File: config.mk
export PLATFORM = ihp-sg13g2
export DESIGN_NAME = llsc_link_controller
export DESIGN_NICKNAME = d
export VERILOG_FILES = /design/src/rtl/llsc_link_controller_pkg.sv /design/src/rtl/llsc_link_reg.sv /design/src/rtl/llsc_link_controller.sv
export SDC_FILE = /design/constraint.sdc
export NUM_CORES = 1
export LEC_CHECK = 0
export ABC_AREA = 1
export ABC_CLOCK_PERIOD_IN_PS = 3400
export BUFFER_PORTS_ARGS = -buffer_cell sg13g2_buf_2
export CAP_MARGIN = 15
export CORE_MARGIN = 20
export CORE_UTILIZATION = 42
export CTS_CLUSTER_SIZE = 5
export DETAILED_ROUTE_END_ITERATION = 12
export GPL_TIMING_DRIVEN = 0
export HOLD_SLACK_MARGIN = 0.02
export PLACE_DENSITY = 0.68
export SYNTH_ARGS = -nofsm -noshare
export SYNTH_HDL_FRONTEND = slang
export SYNTH_HIERARCHICAL = 1
export SYNTH_SLANG_ARGS = --single-unit
File: constraint.sdc
create_clock -name clk -period 3.4 [get_ports clk]
set_input_delay 0.17 -clock clk [delete_from_list [all_inputs] [get_ports clk]]
set_output_delay 0.17 -clock clk [all_outputs]
set_load 0.005 [all_outputs]
File: src/rtl/llsc_link_controller_pkg.sv
// Shared types and constants for the LL/SC link controller and its link register.
package llsc_link_controller_pkg;

  typedef enum logic [2:0] {
    IDLE,
    LL_BUSY,
    SC_BUSY,
    PASS_BUSY,
    SC_FAIL,
    COMPLETE
  } llsc_state_e;

  typedef enum logic {
    MEM_READ  = 1'b0,
    MEM_WRITE = 1'b1
  } mem_action_t;

  // SC write-back words; the controller zero-extends them to its data width.
  localparam logic [31:0] LLSC_SUCCESS = 32'd1;
  localparam logic [31:0] LLSC_FAIL    = 32'd0;

endpackage

File: src/rtl/llsc_link_reg.sv
// LL/SC link register: valid flag, linked byte address and expiry timer.
// Priority of same-cycle updates: ext_clear > set > kill / timeout.
module llsc_link_reg #(
  parameter int ADDR_WIDTH   = 26,
  parameter int LINK_TIMEOUT = 1024
) (
  input  logic                  clk,
  input  logic                  rst_n,
  input  logic                  ext_clear,
  input  logic                  set,
  input  logic                  kill,
  input  logic [ADDR_WIDTH-1:0] set_addr,
  input  logic [ADDR_WIDTH-1:0] cmp_addr,
  output logic                  link_valid,
  output logic [ADDR_WIDTH-1:0] link_addr,
  output logic                  match
);

  localparam int TW = (LINK_TIMEOUT > 1) ? $clog2(LINK_TIMEOUT) : 1;
  localparam logic [TW-1:0] TIMER_LAST = TW'(LINK_TIMEOUT - 1);

  logic [TW-1:0] timer;
  logic          expire;

  assign expire = link_valid && (timer == TIMER_LAST);

  // Reservations are word granular; the byte offset never takes part.
  assign match = (link_addr[ADDR_WIDTH-1:2] == cmp_addr[ADDR_WIDTH-1:2]);

  always_ff @(posedge clk or negedge rst_n) begin
    if (!rst_n) begin
      link_valid <= 1'b0;
      link_addr  <= '0;
      timer      <= '0;
    end else begin
      if (set) begin
        link_addr <= set_addr;
      end
      if (ext_clear) begin
        link_valid <= 1'b0;
        timer      <= '0;
      end else if (set) begin
        link_valid <= 1'b1;
        timer      <= '0;
      end else if (kill || expire) begin
        link_valid <= 1'b0;
        timer      <= '0;
      end else if (link_valid) begin
        timer <= timer + TW'(1);
      end
    end
  end

endmodule

File: src/rtl/llsc_link_controller.sv
// Sequences the d-cache port for each memory op leaving EX and decides SC success
// against the link register; produces the MEM done/stall and SC result word.
module llsc_link_controller
  import llsc_link_controller_pkg::*;
#(
  parameter int ADDR_WIDTH   = 26,
  parameter int DATA_WIDTH   = 32,
  parameter int LINK_TIMEOUT = 1024
) (
  input  logic                  clk,
  input  logic                  rst_n,
  input  logic                  i_valid,
  input  logic                  i_is_ll,
  input  logic                  i_is_sc,
  input  logic                  i_is_sw,
  input  logic [ADDR_WIDTH-1:0] i_addr,
  input  logic [DATA_WIDTH-1:0] i_data,
  input  logic                  i_advance,
  input  logic                  i_ext_clear,
  output logic                  o_cache_valid,
  output logic                  o_cache_write,
  output logic [ADDR_WIDTH-1:0] o_cache_addr,
  output logic [DATA_WIDTH-1:0] o_cache_data,
  input  logic                  i_cache_done,
  output logic                  o_done,
  output logic [DATA_WIDTH-1:0] o_sc_result,
  output logic                  o_sc_valid,
  output logic                  o_link_valid,
  output logic [ADDR_WIDTH-1:0] o_link_addr
);

  localparam logic [DATA_WIDTH-1:0] SC_WORD_OK   = DATA_WIDTH'(LLSC_SUCCESS);
  localparam logic [DATA_WIDTH-1:0] SC_WORD_FAIL = DATA_WIDTH'(LLSC_FAIL);

  llsc_state_e           state;
  llsc_state_e           state_next;
  mem_action_t           req_action;
  logic [ADDR_WIDTH-1:0] req_addr;
  logic [DATA_WIDTH-1:0] req_data;
  logic                  accept;
  logic                  link_valid;
  logic [ADDR_WIDTH-1:0] link_addr;
  logic                  link_match;
  logic                  link_set;
  logic                  link_kill;
  logic                  sc_hit;

  assign accept = (state == IDLE) && i_valid;
  assign sc_hit = link_valid && link_match;

  // Link updates happen on the cache handshake; a plain store only breaks a
  // reservation on the same word.
  assign link_set  = (state == LL_BUSY) && i_cache_done;
  assign link_kill = i_cache_done &&
                     ((state == SC_BUSY) ||
                      ((state == PASS_BUSY) && (req_action == MEM_WRITE) && link_match));

  llsc_link_reg #(
    .ADDR_WIDTH  (ADDR_WIDTH),
    .LINK_TIMEOUT(LINK_TIMEOUT)
  ) u_link_reg (
    .clk       (clk),
    .rst_n     (rst_n),
    .ext_clear (i_ext_clear),
    .set       (link_set),
    .kill      (link_kill),
    .set_addr  (req_addr),
    .cmp_addr  (i_addr),
    .link_valid(link_valid),
    .link_addr (link_addr),
    .match     (link_match)
  );

  // NOTE: sequential state uses non-blocking assignments so every register
  // samples pre-edge values regardless of process ordering.
  always_ff @(posedge clk or negedge rst_n) begin
    if (!rst_n) begin
      state <= IDLE;
    end else begin
      state <= state_next;
    end
  end

  // NOTE: each combinational output gets a default first, so no path can
  // leave it unassigned and infer a latch.
  always_comb begin
    state_next = state;
    unique case (state)
      IDLE: begin
        if (i_valid) begin
          if (i_is_ll)      state_next = LL_BUSY;
          else if (i_is_sc) state_next = sc_hit ? SC_BUSY : SC_FAIL;
          else              state_next = PASS_BUSY;
        end
      end
      LL_BUSY, SC_BUSY, PASS_BUSY: begin
        if (i_cache_done) state_next = COMPLETE;
      end
      SC_FAIL:  state_next = COMPLETE;
      COMPLETE: begin
        if (i_advance) state_next = IDLE;
      end
      default:  state_next = IDLE;
    endcase
  end

  always_comb begin
    o_done        = 1'b1;
    o_cache_valid = 1'b0;
    unique case (state)
      IDLE:                        o_done = !i_valid;
      LL_BUSY, SC_BUSY, PASS_BUSY: begin
        o_cache_valid = 1'b1;
        o_done        = i_cache_done;
      end
      SC_FAIL:                     o_done = 1'b0;
      default:                     o_done = 1'b1;
    endcase
  end

  // NOTE: the request datapath is reset as well, so the cache port never
  // presents X addresses or data after reset.
  always_ff @(posedge clk or negedge rst_n) begin
    if (!rst_n) begin
      req_action <= MEM_READ;
      req_addr   <= '0;
      req_data   <= '0;
    end else if (accept) begin
      req_action <= (!i_is_ll && (i_is_sc || i_is_sw)) ? MEM_WRITE : MEM_READ;
      req_addr   <= i_addr;
      req_data   <= i_data;
    end
  end

  always_ff @(posedge clk or negedge rst_n) begin
    if (!rst_n) begin
      o_sc_result <= '0;
      o_sc_valid  <= 1'b0;
    end else if ((state == SC_BUSY) && i_cache_done) begin
      o_sc_result <= SC_WORD_OK;
      o_sc_valid  <= 1'b1;
    end else if (state == SC_FAIL) begin
      o_sc_result <= SC_WORD_FAIL;
      o_sc_valid  <= 1'b1;
    end else if ((state == COMPLETE) && i_advance) begin
      o_sc_valid <= 1'b0;
    end
  end

  assign o_cache_write = (req_action == MEM_WRITE);
  assign o_cache_addr  = req_addr;
  assign o_cache_data  = req_data;
  assign o_link_valid  = link_valid;
  assign o_link_addr   = link_addr;

endmodule
* Word-level counts from Yosys, hierarchy flattened
Cells that the tools add are included.
** Storage, ports and cells
- Logic and storage cells :: 64
- Input port bits :: 67
- Flip-flop bits (word level) :: 132
- Memories kept :: 0
- ROM bits :: 0
- Latch bits :: 0
- Memory bits (writable) :: 0
** Operators by class
- Reduce and logical (&&, ||, !) cells :: 22
- Order comparisons :: 0
- Equality and inequality tests :: 10
- Mux-type cells :: 22
- Shift operators :: 0
- Bitwise gates (word level) :: 0
- Divide/modulo/power cells :: 0
- $add $sub $neg :: 1
- $mul :: 0
** Operators with widths (count)
- $mux W32 :: 2
- $mux W10 :: 4
- $eq A24 B24 Y1 :: 1
- $mux W3 :: 6
- $pmux W3 S4 :: 1
- $add A10 B1 Y10 const B :: 1
- $eq A10 B10 Y1 const B :: 1
- $logic_and A1 B1 Y1 :: 10
- $mux W1 :: 8
- $eq A3 B2 Y1 const B :: 2
- $eq A3 B3 Y1 const B :: 2
- $ne A2 B2 Y1 const B :: 3
- $reduce_bool A3 Y1 :: 2
- $reduce_bool A4 Y1 :: 1
- $eq A3 B1 Y1 const B :: 1
- $logic_not A3 Y1 :: 1
- $logic_or A1 B1 Y1 :: 3
- $pmux W1 S3 :: 1
- $reduce_and A3 Y1 :: 1
- $reduce_or A3 Y1 :: 1
- $logic_not A1 Y1 :: 2
- $reduce_bool A2 Y1 :: 1

* Logic depth before layout (Yosys ltp)
Gate-level depths: netlist of the first run.
- Word-level depth :: 9
- Depth in mapped cells :: 16
- Gate-level depth less buffers :: 16

* Cells and area by module
The synthesis of the first run kept the hierarchy.
** By module, submodules not included
- llsc_link_controller :: times used 1, cells each 215, seq. area each 3135.3 µm², area an instance 4960.6 µm²
- llsc_link_reg :: times used 1, cells each 158, seq. area each 1812.6 µm², area an instance 3209.7 µm²

* Worst setup path before layout of the first run
Ideal clock, no wire load.
- Path type :: reg-to-reg
- Start point :: reg u_link_reg.link_addr[22]
- End point :: reg u_link_reg.timer[9]
- Slack :: 2.057 ns
- Setup time :: 0.125 ns
- Stages on the path, launching flop included :: 12
- Arrival :: 1.218 ns
- Cell sequence :: dfrbpq_1 > xor2_1 > nor4_1 > nand2_1 > nor3_1 > a21oi_1 > nor2_1 > nand2b_1 > nor2_2 > nor3_2 > nand3_1 > a21oi_1
** On the way
- Cells in the longest elaborated chain, start to end :: 8
** RTL lines
- from (decl) :: line llsc_link_reg.sv:15 : output logic [ADDR_WIDTH-1:0] link_addr,
- from (signal assigned) :: line llsc_link_reg.sv:37 : link_addr <= set_addr;
- $eq A24 B24 Y1 * :: line llsc_link_reg.sv:28 : assign match = (link_addr[ADDR_WIDTH-1:2] == cmp_addr[ADDR_WIDTH-1:2]);
- named net link_match :: line llsc_link_controller.sv:43 : logic link_match;
- $logic_and A1 B1 Y1 * :: line llsc_link_controller.sv:56 : ((state == PASS_BUSY) && (req_action == MEM_WRITE) && link_match));
- $logic_or A1 B1 Y1 * :: line llsc_link_controller.sv:55 : ((state == SC_BUSY) ||
- $logic_and A1 B1 Y1 * :: line llsc_link_controller.sv:54 : assign link_kill = i_cache_done &&
- named net link_kill :: line llsc_link_controller.sv:45 : logic link_kill;
- $logic_or A1 B1 Y1 * :: line llsc_link_reg.sv:45 : end else if (kill || expire) begin
- $mux W10 :: line llsc_link_reg.sv:45
- $mux W10 :: line llsc_link_reg.sv:42 : end else if (set) begin
- $mux W10 :: line llsc_link_reg.sv:39 : if (ext_clear) begin
- to (signal assigned) :: line llsc_link_reg.sv:49 : timer <= timer + TW'(1);
- to (decl) :: line llsc_link_reg.sv:22 : logic [TW-1:0] timer;
The timed path passes the listed nets; every way through them passes the cells marked *.
A chain may end at the register's enable or synchronous reset.

* Worst setup path in the final report of the first run
- Start point :: reg u_link_reg.link_addr[25]
- End point :: reg u_link_reg.timer[9]
The elaborated chain is that of the path after synthesis.

==> results of run 1 <==
-- final cells by class --
class                           instances  share of cell area
Sequential cell                       101               0.457
Buffer                                 40              0.0323
Clock inverter                         11             0.00553
Inverter                               22              0.0111
Tie cell                               31              0.0208
Multi-Input combinational cell        209               0.254
Clock buffer                           17              0.0692
Timing Repair Buffer                  184               0.150
-- routing by layer --
layer | share of wire | vias up | track usage
Metal5 | 0 | - | 0
Metal4 | 0.0041 | 0 | 0
Metal3 | 0.48 | 22 | 0.126
Metal2 | 0.52 | 1489 | 0.179
Metal1 | - | 1754 | -
-- synthesized netlist by cell type --
| master | n |
|---|---|
| nand2_1 | 23 |
| inv_1 | 22 |
| dfrbpq_1 | 101 |
| tielo | 1 |
| nand4_1 | 2 |
| nand2b_1 | 3 |
| a21oi_1 | 7 |
| nor2b_2 | 2 |
| nand3b_1 | 1 |
| o21ai_1 | 6 |
| a221oi_1 | 1 |
| buf_8 | 3 |
| xor2_1 | 15 |
| nor3_2 | 1 |
| nor2b_1 | 3 |
| mux2_1 | 83 |
| nor2_1 | 21 |
| buf_1 | 31 |
| xnor2_1 | 8 |
| buf_2 | 6 |
| nand3_1 | 13 |
| nor2_2 | 3 |
| nor4_1 | 5 |
| nand2_2 | 3 |
| a21o_1 | 1 |
| nor3_1 | 8 |
-- power breakdown --
part           internal (uW)  switching (uW)  total [uW]
clock network            714             358        1070
registers               2350             238        2590
logic                    742             495        1240
total                   3810            1090        4900
-- path summary, 6_finish.rpt --
| path | start | endpoint | slack, ps | cells after the start |
|---|---|---|---|---|
| worst min-delay path | i_data[16] | o_cache_data[16] | 60 | 2 |
| worst max register to register | u_link_reg/link_addr[25] | u_link_reg/timer[9] | 1700 | 11 |
| min in group asynchronous | rst_n | u_link_reg/link_addr[17] | 220 | 2 |
| worst min register to register | u_link_reg/timer[6] | u_link_reg/timer[6] | 290 | 2 |
| worst max-delay path | u_link_reg/link_addr[25] | u_link_reg/timer[9] | 1700 | 11 |
| max in group asynchronous | rst_n | u_link_reg/link_addr[10] | 2310 | 5 |
-- cell families (layout without fill, tap and decap cells) --
group,Yosys count,in the layout,synth area share
mux,83,83,0.184
other cells,1,31,0.000888
flops,101,101,0.606
xor+xnor,23,23,0.0409
simple gates,88,88,0.0930
compound gates,15,15,0.0178
buf+inv,62,274,0.0575
-- through the flow --
stage                      util  power (uW)  setup WS, ps
after floorplan               -        3200          2060
after global placement    0.518        3800          1670
after detailed placement  0.528        3860          1680
after CTS                 0.571        4950          1700
after global routing      0.571        5130          1500
final                     0.571        4900          1700
-- sequential cells by signal, indices dropped and copies added (netlist names) --
register	count
u_link_reg/link_valid	1
o_sc_result	1
state	3
u_link_reg/timer	10
o_cache_addr	26
o_sc_valid	1
o_cache_write	1
o_cache_data	32
u_link_reg/link_addr	26
-- what timing repair did --
item / CTS / global route
hold buffers: 1 / 0
endpoints found under the hold margin: 1 / 0
resized for setup: 0 / 0
-- critical path: cells and delay by family (launching register included) --
kind	cells	cell delay [ps]
simple gates	8	1060
xor+xnor	1	120
compound gates	2	190
flops	1	200
==> summary.md, run 1 <==
| Metric | Value |
|---|---|
| Status | `finished, violations left` |
| Violated checks | `max-fanout violations` |
| Synth area leader | `dfrbpq_1` |
| Routed length on Metal2 | `about 9300 um` |
| CTS clock-pin slew for the worst setup and hold paths | `30 ps` |
| Tapcell Cnt | `0` |
| Clock Skews | `roughly 12 ps` |
| Synth area leaders | `dfrbpq_1 (61%), mux2_1 (18%), buf_1 (2.8%)` |
| Pwr dens | `453 nW/um^2` |
| Hold_ws | `roughly 65 ps` |
| Layout area overhead | `32.5%` |
| Die X-Extent | `179 um` |
| Critical Path AT | `around 1900 ps` |
| CTS tree | `built` |
| Period utilisation layout | `0.500` |
| Area occupied by multi-input gates | `about 2700 um^2` |
| Row count | `36` |
| Detailed-route DRC error count | `0` |
| N_diodes | `0` |
| Static leakage | `0.584 uW` |
| GR Overflow Total | `0` |
| Postcts setup bufs | `0` |
| Initial antenna violation count | `0` |
| RSZ-0062 raised after global routing | `no` |
| CP Capture Type | `flip-flop` |
| Register area | `between 4000 and 5000 um^2` |
| Placed cells | `about 600` |
| Unique masters post-synth | `26` |
| Placeable Area | `18900 um^2` |
| Vias/cell | `around 5.3` |
| Synth top area share | `0.606` |
| Non-Filler Instances | `615` |
| Number of global-route vias before repair | `between 3000 and 4000` |
| Max cap viols | `0` |
| Cells after Synth | `373` |
| Vias after detailed routing | `roughly 3300` |
| Overall global routing resource usage | `0.0749` |
| Worst-path cell chain | `xor2_1 -> nor4_1 -> nand2_1 -> nor3_1 -> a21oi_1 -> nor2_1 -> nand2b_1 -> nor2_2 -> nor3_2 -> nand3_1 -> a21oi_1` |
| Share of layout cells above drive strength 1 | `0.311` |
| Max-slew violation total from the final report | `0` |
| Hold Vio Cnt, Final | `0` |
| First-pass GRT wire length | `about 26000 um` |
| Fill count | `1004` |
| GPL Wtd Cong | `around 0.55` |
| WL Metal4 | `about 74 um` |
| Commonest non-fill, non-tap cell in the layout | `buf_2` |
| Worst skew pair latency | `~300 ps` |
| Area of placed instances | `10000 um^2` |
| IO buf count | `about 160` |
| Achievable clock frequency | `just under 600 MHz` |
| Ports | `188` |
| First-pass DRT Iterations | `4` |
| Setup Viol. Count Final | `0` |
| Setup TNS | `0 ps` |
| Worst Tran Pin Value | `between 200 and 300 ps` |
| Initial Utilization | `0.431` |
| Clk sinks | `101` |
| Starting DRT DRC Count | `145` |
| Die Y | `around 180 um` |
| Final instance area | `roughly 11000 um^2` |
| Crit path kind | `flip-flop to flip-flop` |
| Synth Warn # | `4` |
| Mapped Avg Cell Area | `between 20 and 25 um^2` |
| Type of origin of the critical path | `flip-flop` |
| FF+latch count, synth | `101` |
| Cell mode on critical path | `a21oi_1` |
| Worst path slowest cell | `nor4_1` |
| Post-layout min period | `approximately 1700 ps` |
| Wire per inst | `about 29 um` |
| Crit-path max FO | `6` |
| Worst EP required | `3570 ps` |
| CTS root buffer | `buf_8` |
| Slew HR | `0.881` |
| Hold Path Class | `input port to flip-flop` |
| Post-synthesis sequential area ratio | `0.606` |
| Post-DP HPWL | `~15000 um` |
| Die area | `between 30000 and 40000 um^2` |
| Clock Path Buffers | `2` |
| Syn Std Cell Area | `8170 um^2` |
| Routed WL | `18100 um` |
| Routed wl Metal3 | `8710 um` |
| Slowest stage delay, CP | `between 200 and 250 ps` |
| Largest net degree at the start of global routing | `17` |
| CTS H-tree depth | `4` |
| Max-fanout violation count | `1` |
| Worst vdd ir | `just over 0.005 V` |
| Cts bufs inserted | `17` |
| Most frequent cells in the layout | `buf_2 (162), dfrbpq_1 (101), mux2_1 (83)` |
| Final ANT Viol Nets | `0` |
| # nets final | `just under 700` |
Power figures use the tool's default switching activity.
==> run 2, diff against run 1 <==
Settings changed: ABC_CLOCK_PERIOD_IN_PS 3400 to 1500, PLACE_DENSITY 0.68 to 0.71.
Clock period 3.4 ns to 1.5 ns, I/O delays scaled along.
==> run 2 against run 1 <==
The flow finishes with violations (max-fanout violations, negative setup slack). Sequential power is 130% higher. Die area unchanged. Total power up 130%. Fmax rose by 8.2%. Largest power group unchanged. Highest routed layer unchanged.
==> summary.md, run 2 (synthesized netlist as in run 1, its figures left out) <==
| Metric | Value |
|---|---|
| Crit path kind | `flip-flop to flip-flop` |
| Initial antenna violation count | `0 (unchanged)` |
| Number of global-route vias before repair | `4003 (+13%)` |
| Hold Path Class | `input port to flip-flop` |
| FF-to-FF path depth | `16 (+5)` |
| Routed wl Metal3 | `9190 um (+5.5%)` |
| GR Overflow Total | `0 (unchanged)` |
| Placed cells | `585 (-0.17%)` |
| Pwr dens | `948 nW/um^2 (+110%)` |
| Hold EP | `o_sc_valid` |
| CTS H-tree depth | `4 (unchanged)` |
| Starting DRT DRC Count | `240 (+66%)` |
| Vias after detailed routing | `3651 (+12%)` |
| Crit-path max FO | `6 (unchanged)` |
| Overall global routing resource usage | `0.0860 (+0.0111)` |
| WL Metal4 | `454 um (+510%)` |
| Achievable clock frequency | `636 MHz (+8.2%)` |
| Cts bufs inserted | `17 (unchanged)` |
| Die Y | `179 um (unchanged)` |
| Ports | `188 (unchanged)` |
| First-pass GRT wire length | `30300 um (+16%)` |
| Post-layout min period | `1570 ps (-129 ps)` |
| Type of origin of the critical path | `flip-flop` |
| Clock Path Buffers | `2 (unchanged)` |
| Row count | `36 (unchanged)` |
| Routed WL | `20700 um (+14%)` |
| Detailed-route DRC error count | `0 (unchanged)` |
| Vias/cell | `5.28 (-0.62%)` |
| Setup Viol. Count Final | `8 (+8)` |
| Worst R2R Setup Slack | `-70 ps (-1770 ps)` |
| Layout area overhead | `47.6%` |
| Critical Path AT | `1750 ps (-120 ps)` |
| CTS clock-pin slew for the worst setup and hold paths | `30 ps (about the same)` |
| R2R Path Start | `u_link_reg/link_addr[14]` |
| Max cap viols | `0 (unchanged)` |
| IO buf count | `156 (unchanged)` |
| Worst EP required | `1680 ps (-1890 ps)` |
| Share of layout cells above drive strength 1 | `0.319 (+0.00880)` |
| RSZ-0062 raised after global routing | `yes` |
| Status | `finished, violations left` |
| Die X-Extent | `179 um (unchanged)` |
| Setup TNS | `-355 ps (-355 ps)` |
| N_diodes | `0 (unchanged)` |
| Worst vdd ir | `0.0222 V (+330%)` |
| Period utilisation layout | `1.05 (+0.548)` |
| Non-Filler Instances | `692 (+13%)` |
| Max-slew violation total from the final report | `0 (unchanged)` |
| Clock Skews | `9.75 ps (-1.77 ps)` |
| First-pass DRT Iterations | `4 (unchanged)` |
| Slew HR | `0.885 (+0.00448)` |
| Hold Vio Cnt, Final | `0 (unchanged)` |
| Routed length on Metal2 | `11000 um (+18%)` |
| CP Capture Type | `flip-flop` |
| # nets final | `750 (+11%)` |
| Violated checks | `max-fanout violations, negative setup slack` |
| Max-fanout violation count | `1 (unchanged)` |
| Static leakage | `0.548 uW (-6.2%)` |
| GPL Wtd Cong | `0.572 (+3.9%)` |
| CTS root buffer | `buf_8` |
| Tapcell Cnt | `0 (unchanged)` |
| Worst Tran Pin Value | `288 ps (-11.2 ps)` |
| Final ANT Viol Nets | `0 (unchanged)` |
| Post-DP HPWL | `14900 um (+0.24%)` |
| Hold path start | `i_advance` |
| Die area | `32200 um^2 (unchanged)` |
| Commonest non-fill, non-tap cell in the layout | `buf_2` |
| Fill count | `854 (-15%)` |
| Largest net degree at the start of global routing | `17 (unchanged)` |
| Setup ws final | `-72.3 ps (-1770 ps)` |
| Placeable Area | `18900 um^2 (unchanged)` |
| Hold path cells | `4 (+2)` |
| Most frequent cells in the layout | `buf_2 (167), dfrbpq_1 (94), mux2_1 (83)` |
| Wire per inst | `29.8 um (+1.3%)` |
| Worst skew pair latency | `290 ps (about the same)` |
| Largest register FFs | `32 (unchanged)` |
| Clk sinks | `101 (unchanged)` |
| CTS tree | `built` |
| Initial Utilization | `0.431 (unchanged)` |
| Terminus of the critical flop-to-flop path | `u_link_reg/timer[4]` |
[run 2: changes by cell type in the layout (fill, tap and decap cells not counted), moves of 3 or more]
cell,before,now
nand2_1,23,20
dfrbpq_1,101,94
nor2_1,21,18
buf_1,58,68
buf_2,162,167
inv_1,33,30
nand2_2,3,6
nor4_1,5,2
dlygate4sd3_1,1,61
nor4_2,0,3
nor2_2,3,6
dfrbpq_2,0,7
[run 2: area by class of cell]
| class | instances | area [um^2] | share of cell area |
|---|---|---|---|
| Buffer | 40 | 350 | 0.0290 |
| Multi-Input combinational cell | 209 | 2830 | 0.234 |
| Clock inverter | 11 | 59.9 | 0.00497 |
| Inverter | 22 | 132 | 0.0110 |
| Sequential cell | 101 | 4960 | 0.411 |
| Tie cell | 31 | 225 | 0.0187 |
| Clock buffer | 17 | 749 | 0.0622 |
| Timing Repair Buffer | 261 | 2750 | 0.228 |
[run 2: metrics by stage]
stage / cell area [um^2] / utilization / hold slack, ps / power (uW) / worst slack, ps
after floorplan: 8390 / - / 149 / 7250 / 157
after global placement: 9800 / 0.518 / 222 / 8610 / -185
after detailed placement: 9990 / 0.527 / 228 / 8740 / -269
after CTS: 12000 / 0.633 / 29.8 / 11400 / -98.7
after global routing: 12100 / 0.636 / 48.4 / 11900 / -186
final: 12100 / 0.636 / 42.2 / 11400 / -72.3
[run 2: what timing repair did]
item                                   in CTS  in global routing
pin swaps                                  14                 18
setup endpoints to repair                  42                 48
resized for setup                          20                 15
setup buffers                              18                  8
hold buffers                               61                  0
endpoints found under the hold margin      60                  0
[run 2: worst max path at each step]
stage,startpoint,end,depth (start not counted)
floorplan,u_link_reg/link_addr[22],u_link_reg/timer[9],11
global placement,u_link_reg/link_addr[22],u_link_reg/timer[8],11
detailed placement,u_link_reg/link_addr[5],u_link_reg/timer[9],11
CTS,u_link_reg/link_addr[19],u_link_reg/timer[9],12
global route,u_link_reg/link_addr[19],u_link_reg/timer[1],13
finish,u_link_reg/link_addr[14],u_link_reg/timer[4],16
[run 2: critical path: stages, from the launching register on]
cell      delay, ps
dfrbpq_2        190
xnor2_1          90
nand4_1         190
nor2_1          110
nand2_2          70
nor3_2          120
a21oi_1          90
nor2_1           60
nand2b_2        100
nor2_2           60
buf_1            90
buf_2            80
inv_4            30
nand2_2          40
buf_1            70
o21ai_1          40
nor2_1           40
[run 2: report_power, final]
part | total [uW] | internal (uW) | switching, uW
Sequential | 5910 | 5350 | 561
Clock | 2440 | 1620 | 826
Combinational | 3070 | 1830 | 1240
[run 2: routing by layer]
metal	vias up	track usage	part of all wire
Metal1	1906	-	-
Metal5	-	0	0
Metal3	68	0.134	0.45
Metal2	1677	0.217	0.53
Metal4	0	0.00242	0.022
==> run 3, diff against run 2 <==
Settings changed: SETUP_SLACK_MARGIN set to 0.3.
==> run 3 against run 2 <==
The flow still finishes with violations (max-fanout violations, negative setup slack). Global-route usage rose by 0.21 points. Highest routed layer unchanged. Largest power group unchanged. Wire length grew 3.4%. Design area up 2.0%. Fmax shrank 0.70%. Critical path type unchanged. Die area stayed put. Sequential power barely moved. Non-clock buffer count up 9. Sequential cell count stayed put. Largest cell class unchanged. Utilization increased by 1.2 points. Critical endpoint is now state[1]. Via count increased by 4.5%. Clock skew fell by 7.0 ps. Total power grew 1.5%.
==> summary.md, run 3 (synthesized netlist as in run 1, its figures left out) <==
| Metric | Value |
|---|---|
| Status | `finished, violations left` |
| Violated checks | `max-fanout violations, negative setup slack` |
| Post-layout util | `0.649 (+0.0125)` |
| Worst vdd ir | `0.00948 V (-57%)` |
| Routed WL | `21400 um (+3.4%)` |
| Die Y | `179 um (unchanged)` |
| Starting DRT DRC Count | `160 (-33%)` |
| Initial Utilization | `0.431 (unchanged)` |
| Hold_ws | `35.6 ps (-6.55 ps)` |
| Largest register FFs | `32 (unchanged)` |
| Largest net degree at the start of global routing | `17 (unchanged)` |
| Final ANT Viol Nets | `0 (unchanged)` |
| Worst EP required | `1680 ps (about the same)` |
| Routed wl Metal3 | `9340 um (+1.6%)` |
| Die X-Extent | `179 um (unchanged)` |
| Comb pwr share | `0.274 (+0.005)` |
| RSZ-0062 raised after global routing | `yes` |
| Layout area overhead | `50.5%` |
| Row count | `36 (unchanged)` |
| Routed length on Metal2 | `11400 um (+3.5%)` |
| Psw | `2670 uW (+1.4%)` |
| Switch share | `0.230 (about the same)` |
| Max-slew violation total from the final report | `0 (unchanged)` |
| N_diodes | `0 (unchanged)` |
| First-pass GRT wire length | `30900 um (+2.0%)` |
| Overall global routing resource usage | `0.0881 (+0.00208)` |
| Number of global-route vias before repair | `4072 (+1.7%)` |
| CTS clock-pin slew for the worst setup and hold paths | `30 ps (about the same)` |
| CTS root buffer | `buf_8` |
| Achievable clock frequency | `632 MHz (-0.70%)` |
| Die area | `32200 um^2 (unchanged)` |
| Vias after detailed routing | `3815 (+4.5%)` |
| Cts bufs inserted | `17 (unchanged)` |
| Setup ws final | `-83.4 ps (-11.1 ps)` |
| Cell mode on critical path | `buf_1` |
| Seq pwr share | `0.513 (-0.004)` |
| Max-fanout violation count | `1 (unchanged)` |
| Hold Path Class | `input port to flip-flop` |
| GPL Wtd Cong | `0.556 (-2.8%)` |
| Commonest non-fill, non-tap cell in the layout | `buf_2` |
| Static leakage | `0.535 uW (-2.4%)` |
| Tapcell Cnt | `0 (unchanged)` |
| Slowest stage delay, CP | `190 ps (about the same)` |
| Pwr dens | `943 nW/um^2 (-0.49%)` |
| Worst path slowest cell | `dfrbpq_2` |
| Share of layout cells above drive strength 1 | `0.327 (+0.00734)` |
| Slew HR | `0.900 (+0.0145)` |
| CTS H-tree depth | `4 (unchanged)` |
| Type of origin of the critical path | `flip-flop` |
| Post-layout min period | `1580 ps (+11.1 ps)` |
| Vias/cell | `5.42 (+2.7%)` |
| CTS tree | `built` |
| CP Capture Type | `flip-flop` |
| Period utilisation layout | `1.06 (+0.00738)` |
| Clk sinks | `101 (unchanged)` |
| Clock Skews | `2.75 ps (-6.99 ps)` |
| Most frequent cells in the layout | `buf_2 (163), dfrbpq_1 (90), mux2_1 (83)` |
| Crit-path max FO | `3 (-3)` |
| Worst skew pair latency | `290 ps (about the same)` |
| Hold Vio Cnt, Final | `0 (unchanged)` |
| Ports | `188 (unchanged)` |
| Internal power | `8920 uW (+1.5%)` |
| WL Metal4 | `628 um (+38%)` |
| Detailed-route DRC error count | `0 (unchanged)` |
| Placeable Area | `18900 um^2 (unchanged)` |
| Critical Path AT | `1760 ps (about the same)` |
| First-pass DRT Iterations | `4 (unchanged)` |
| Clock Path Buffers | `2 (unchanged)` |
| Initial antenna violation count | `0 (unchanged)` |
| Wire per inst | `30.3 um (+1.6%)` |
| Setup Viol. Count Final | `10 (+2)` |
| Worst Tran Pin Value | `251 ps (-36.4 ps)` |
| Worst-path cell chain | `xnor2_1 -> nand4_1 -> nor2_1 -> nand2_2 -> nor3_2 -> buf_1 -> buf_1 -> buf_1 -> buf_1 -> buf_2 -> a21oi_2 -> buf_1 -> nor2_1 -> nand3_1 -> nand2_1` |
| Crit path kind | `flip-flop to flip-flop` |
| Max cap viols | `0 (unchanged)` |
| IO buf count | `156 (unchanged)` |
| # nets final | `759 (+1.2%)` |
| Clock network power share | `0.213 (about the same)` |
| GR Overflow Total | `0 (unchanged)` |
| Post-DP HPWL | `14900 um (+0.32%)` |
-- run 3: changes by cell type in the layout (fill, tap and decap cells not counted), sizes merged --
cell / previous run / this run
buf: 257 / 269
-- run 3: metal layers --
layer   vias to the layer above  global-route usage  part of all wire
Metal1                     1930                   -                 -
Metal2                     1785               0.220              0.53
Metal3                      100               0.139              0.44
Metal4                        0             0.00284             0.029
Metal5                        -                   0                 0
-- run 3: worst max-delay path, delay by kind of cell (launching register included) --
kind / cells / cell delay, ps
DFF: 1 / 190
AOI/OAI and AO/OA: 1 / 70
and+or+nand+nor: 7 / 630
xor gates and xnor gates: 1 / 90
buffers and inverters: 6 / 460
-- run 3: path summary, 6_finish.rpt --
kind                                                from                        to  slack (ps)  depth (start not counted)
worst min-delay path                           i_advance                o_sc_valid          40                          4
worst min register to register       u_link_reg/timer[6]       u_link_reg/timer[6]         290                          2
min in group asynchronous                          rst_n  u_link_reg/link_addr[17]         140                          2
max in group asynchronous                          rst_n          o_cache_data[31]         790                          4
worst max-delay path            u_link_reg/link_addr[19]                  state[1]         -80                         15
worst max register to register  u_link_reg/link_addr[19]                  state[1]         -80                         15
-- run 3: what timing repair did --
action,in CTS,in global routing
resized for setup,38,15
setup endpoints to repair,87,68
hold buffers,61,0
endpoints found under the hold margin,60,0
pin swaps,14,11
setup buffers,20,7
-- run 3: final cells by class --
class / count / area [um^2]
fillers: 853 / 6650
flip-flops and latches: 101 / 4970
repair buffers: 270 / 2940
multi-input cells: 209 / 2830
clock buffers: 20 / 771
plain buffers: 40 / 370
tie cells: 31 / 225
inverters: 22 / 132
clock inverters: 11 / 59.9
-- run 3: per-stage QoR --
step	power (uW)	cell area (um^2)	TNS, ps	worst slack [ps]	instances
floorplan	7260	8410	0	202	403
global placement	8630	9830	-3120	-79.7	559
detailed placement	8770	10000	-5460	-209	585
CTS	11500	12200	-387	-52.9	697
global route	12100	12300	-2430	-236	704
finish	11600	12300	-356	-83.4	704
-- run 3: power groups by stage --
stage	combinational, uW	clock, uW	sequential, uW
global route	3450	2600	6050
CTS	3100	2510	5910
global placement	2760	0	5860
detailed placement	2860	0	5910
floorplan	1430	0	5830
finish	3180	2470	5940
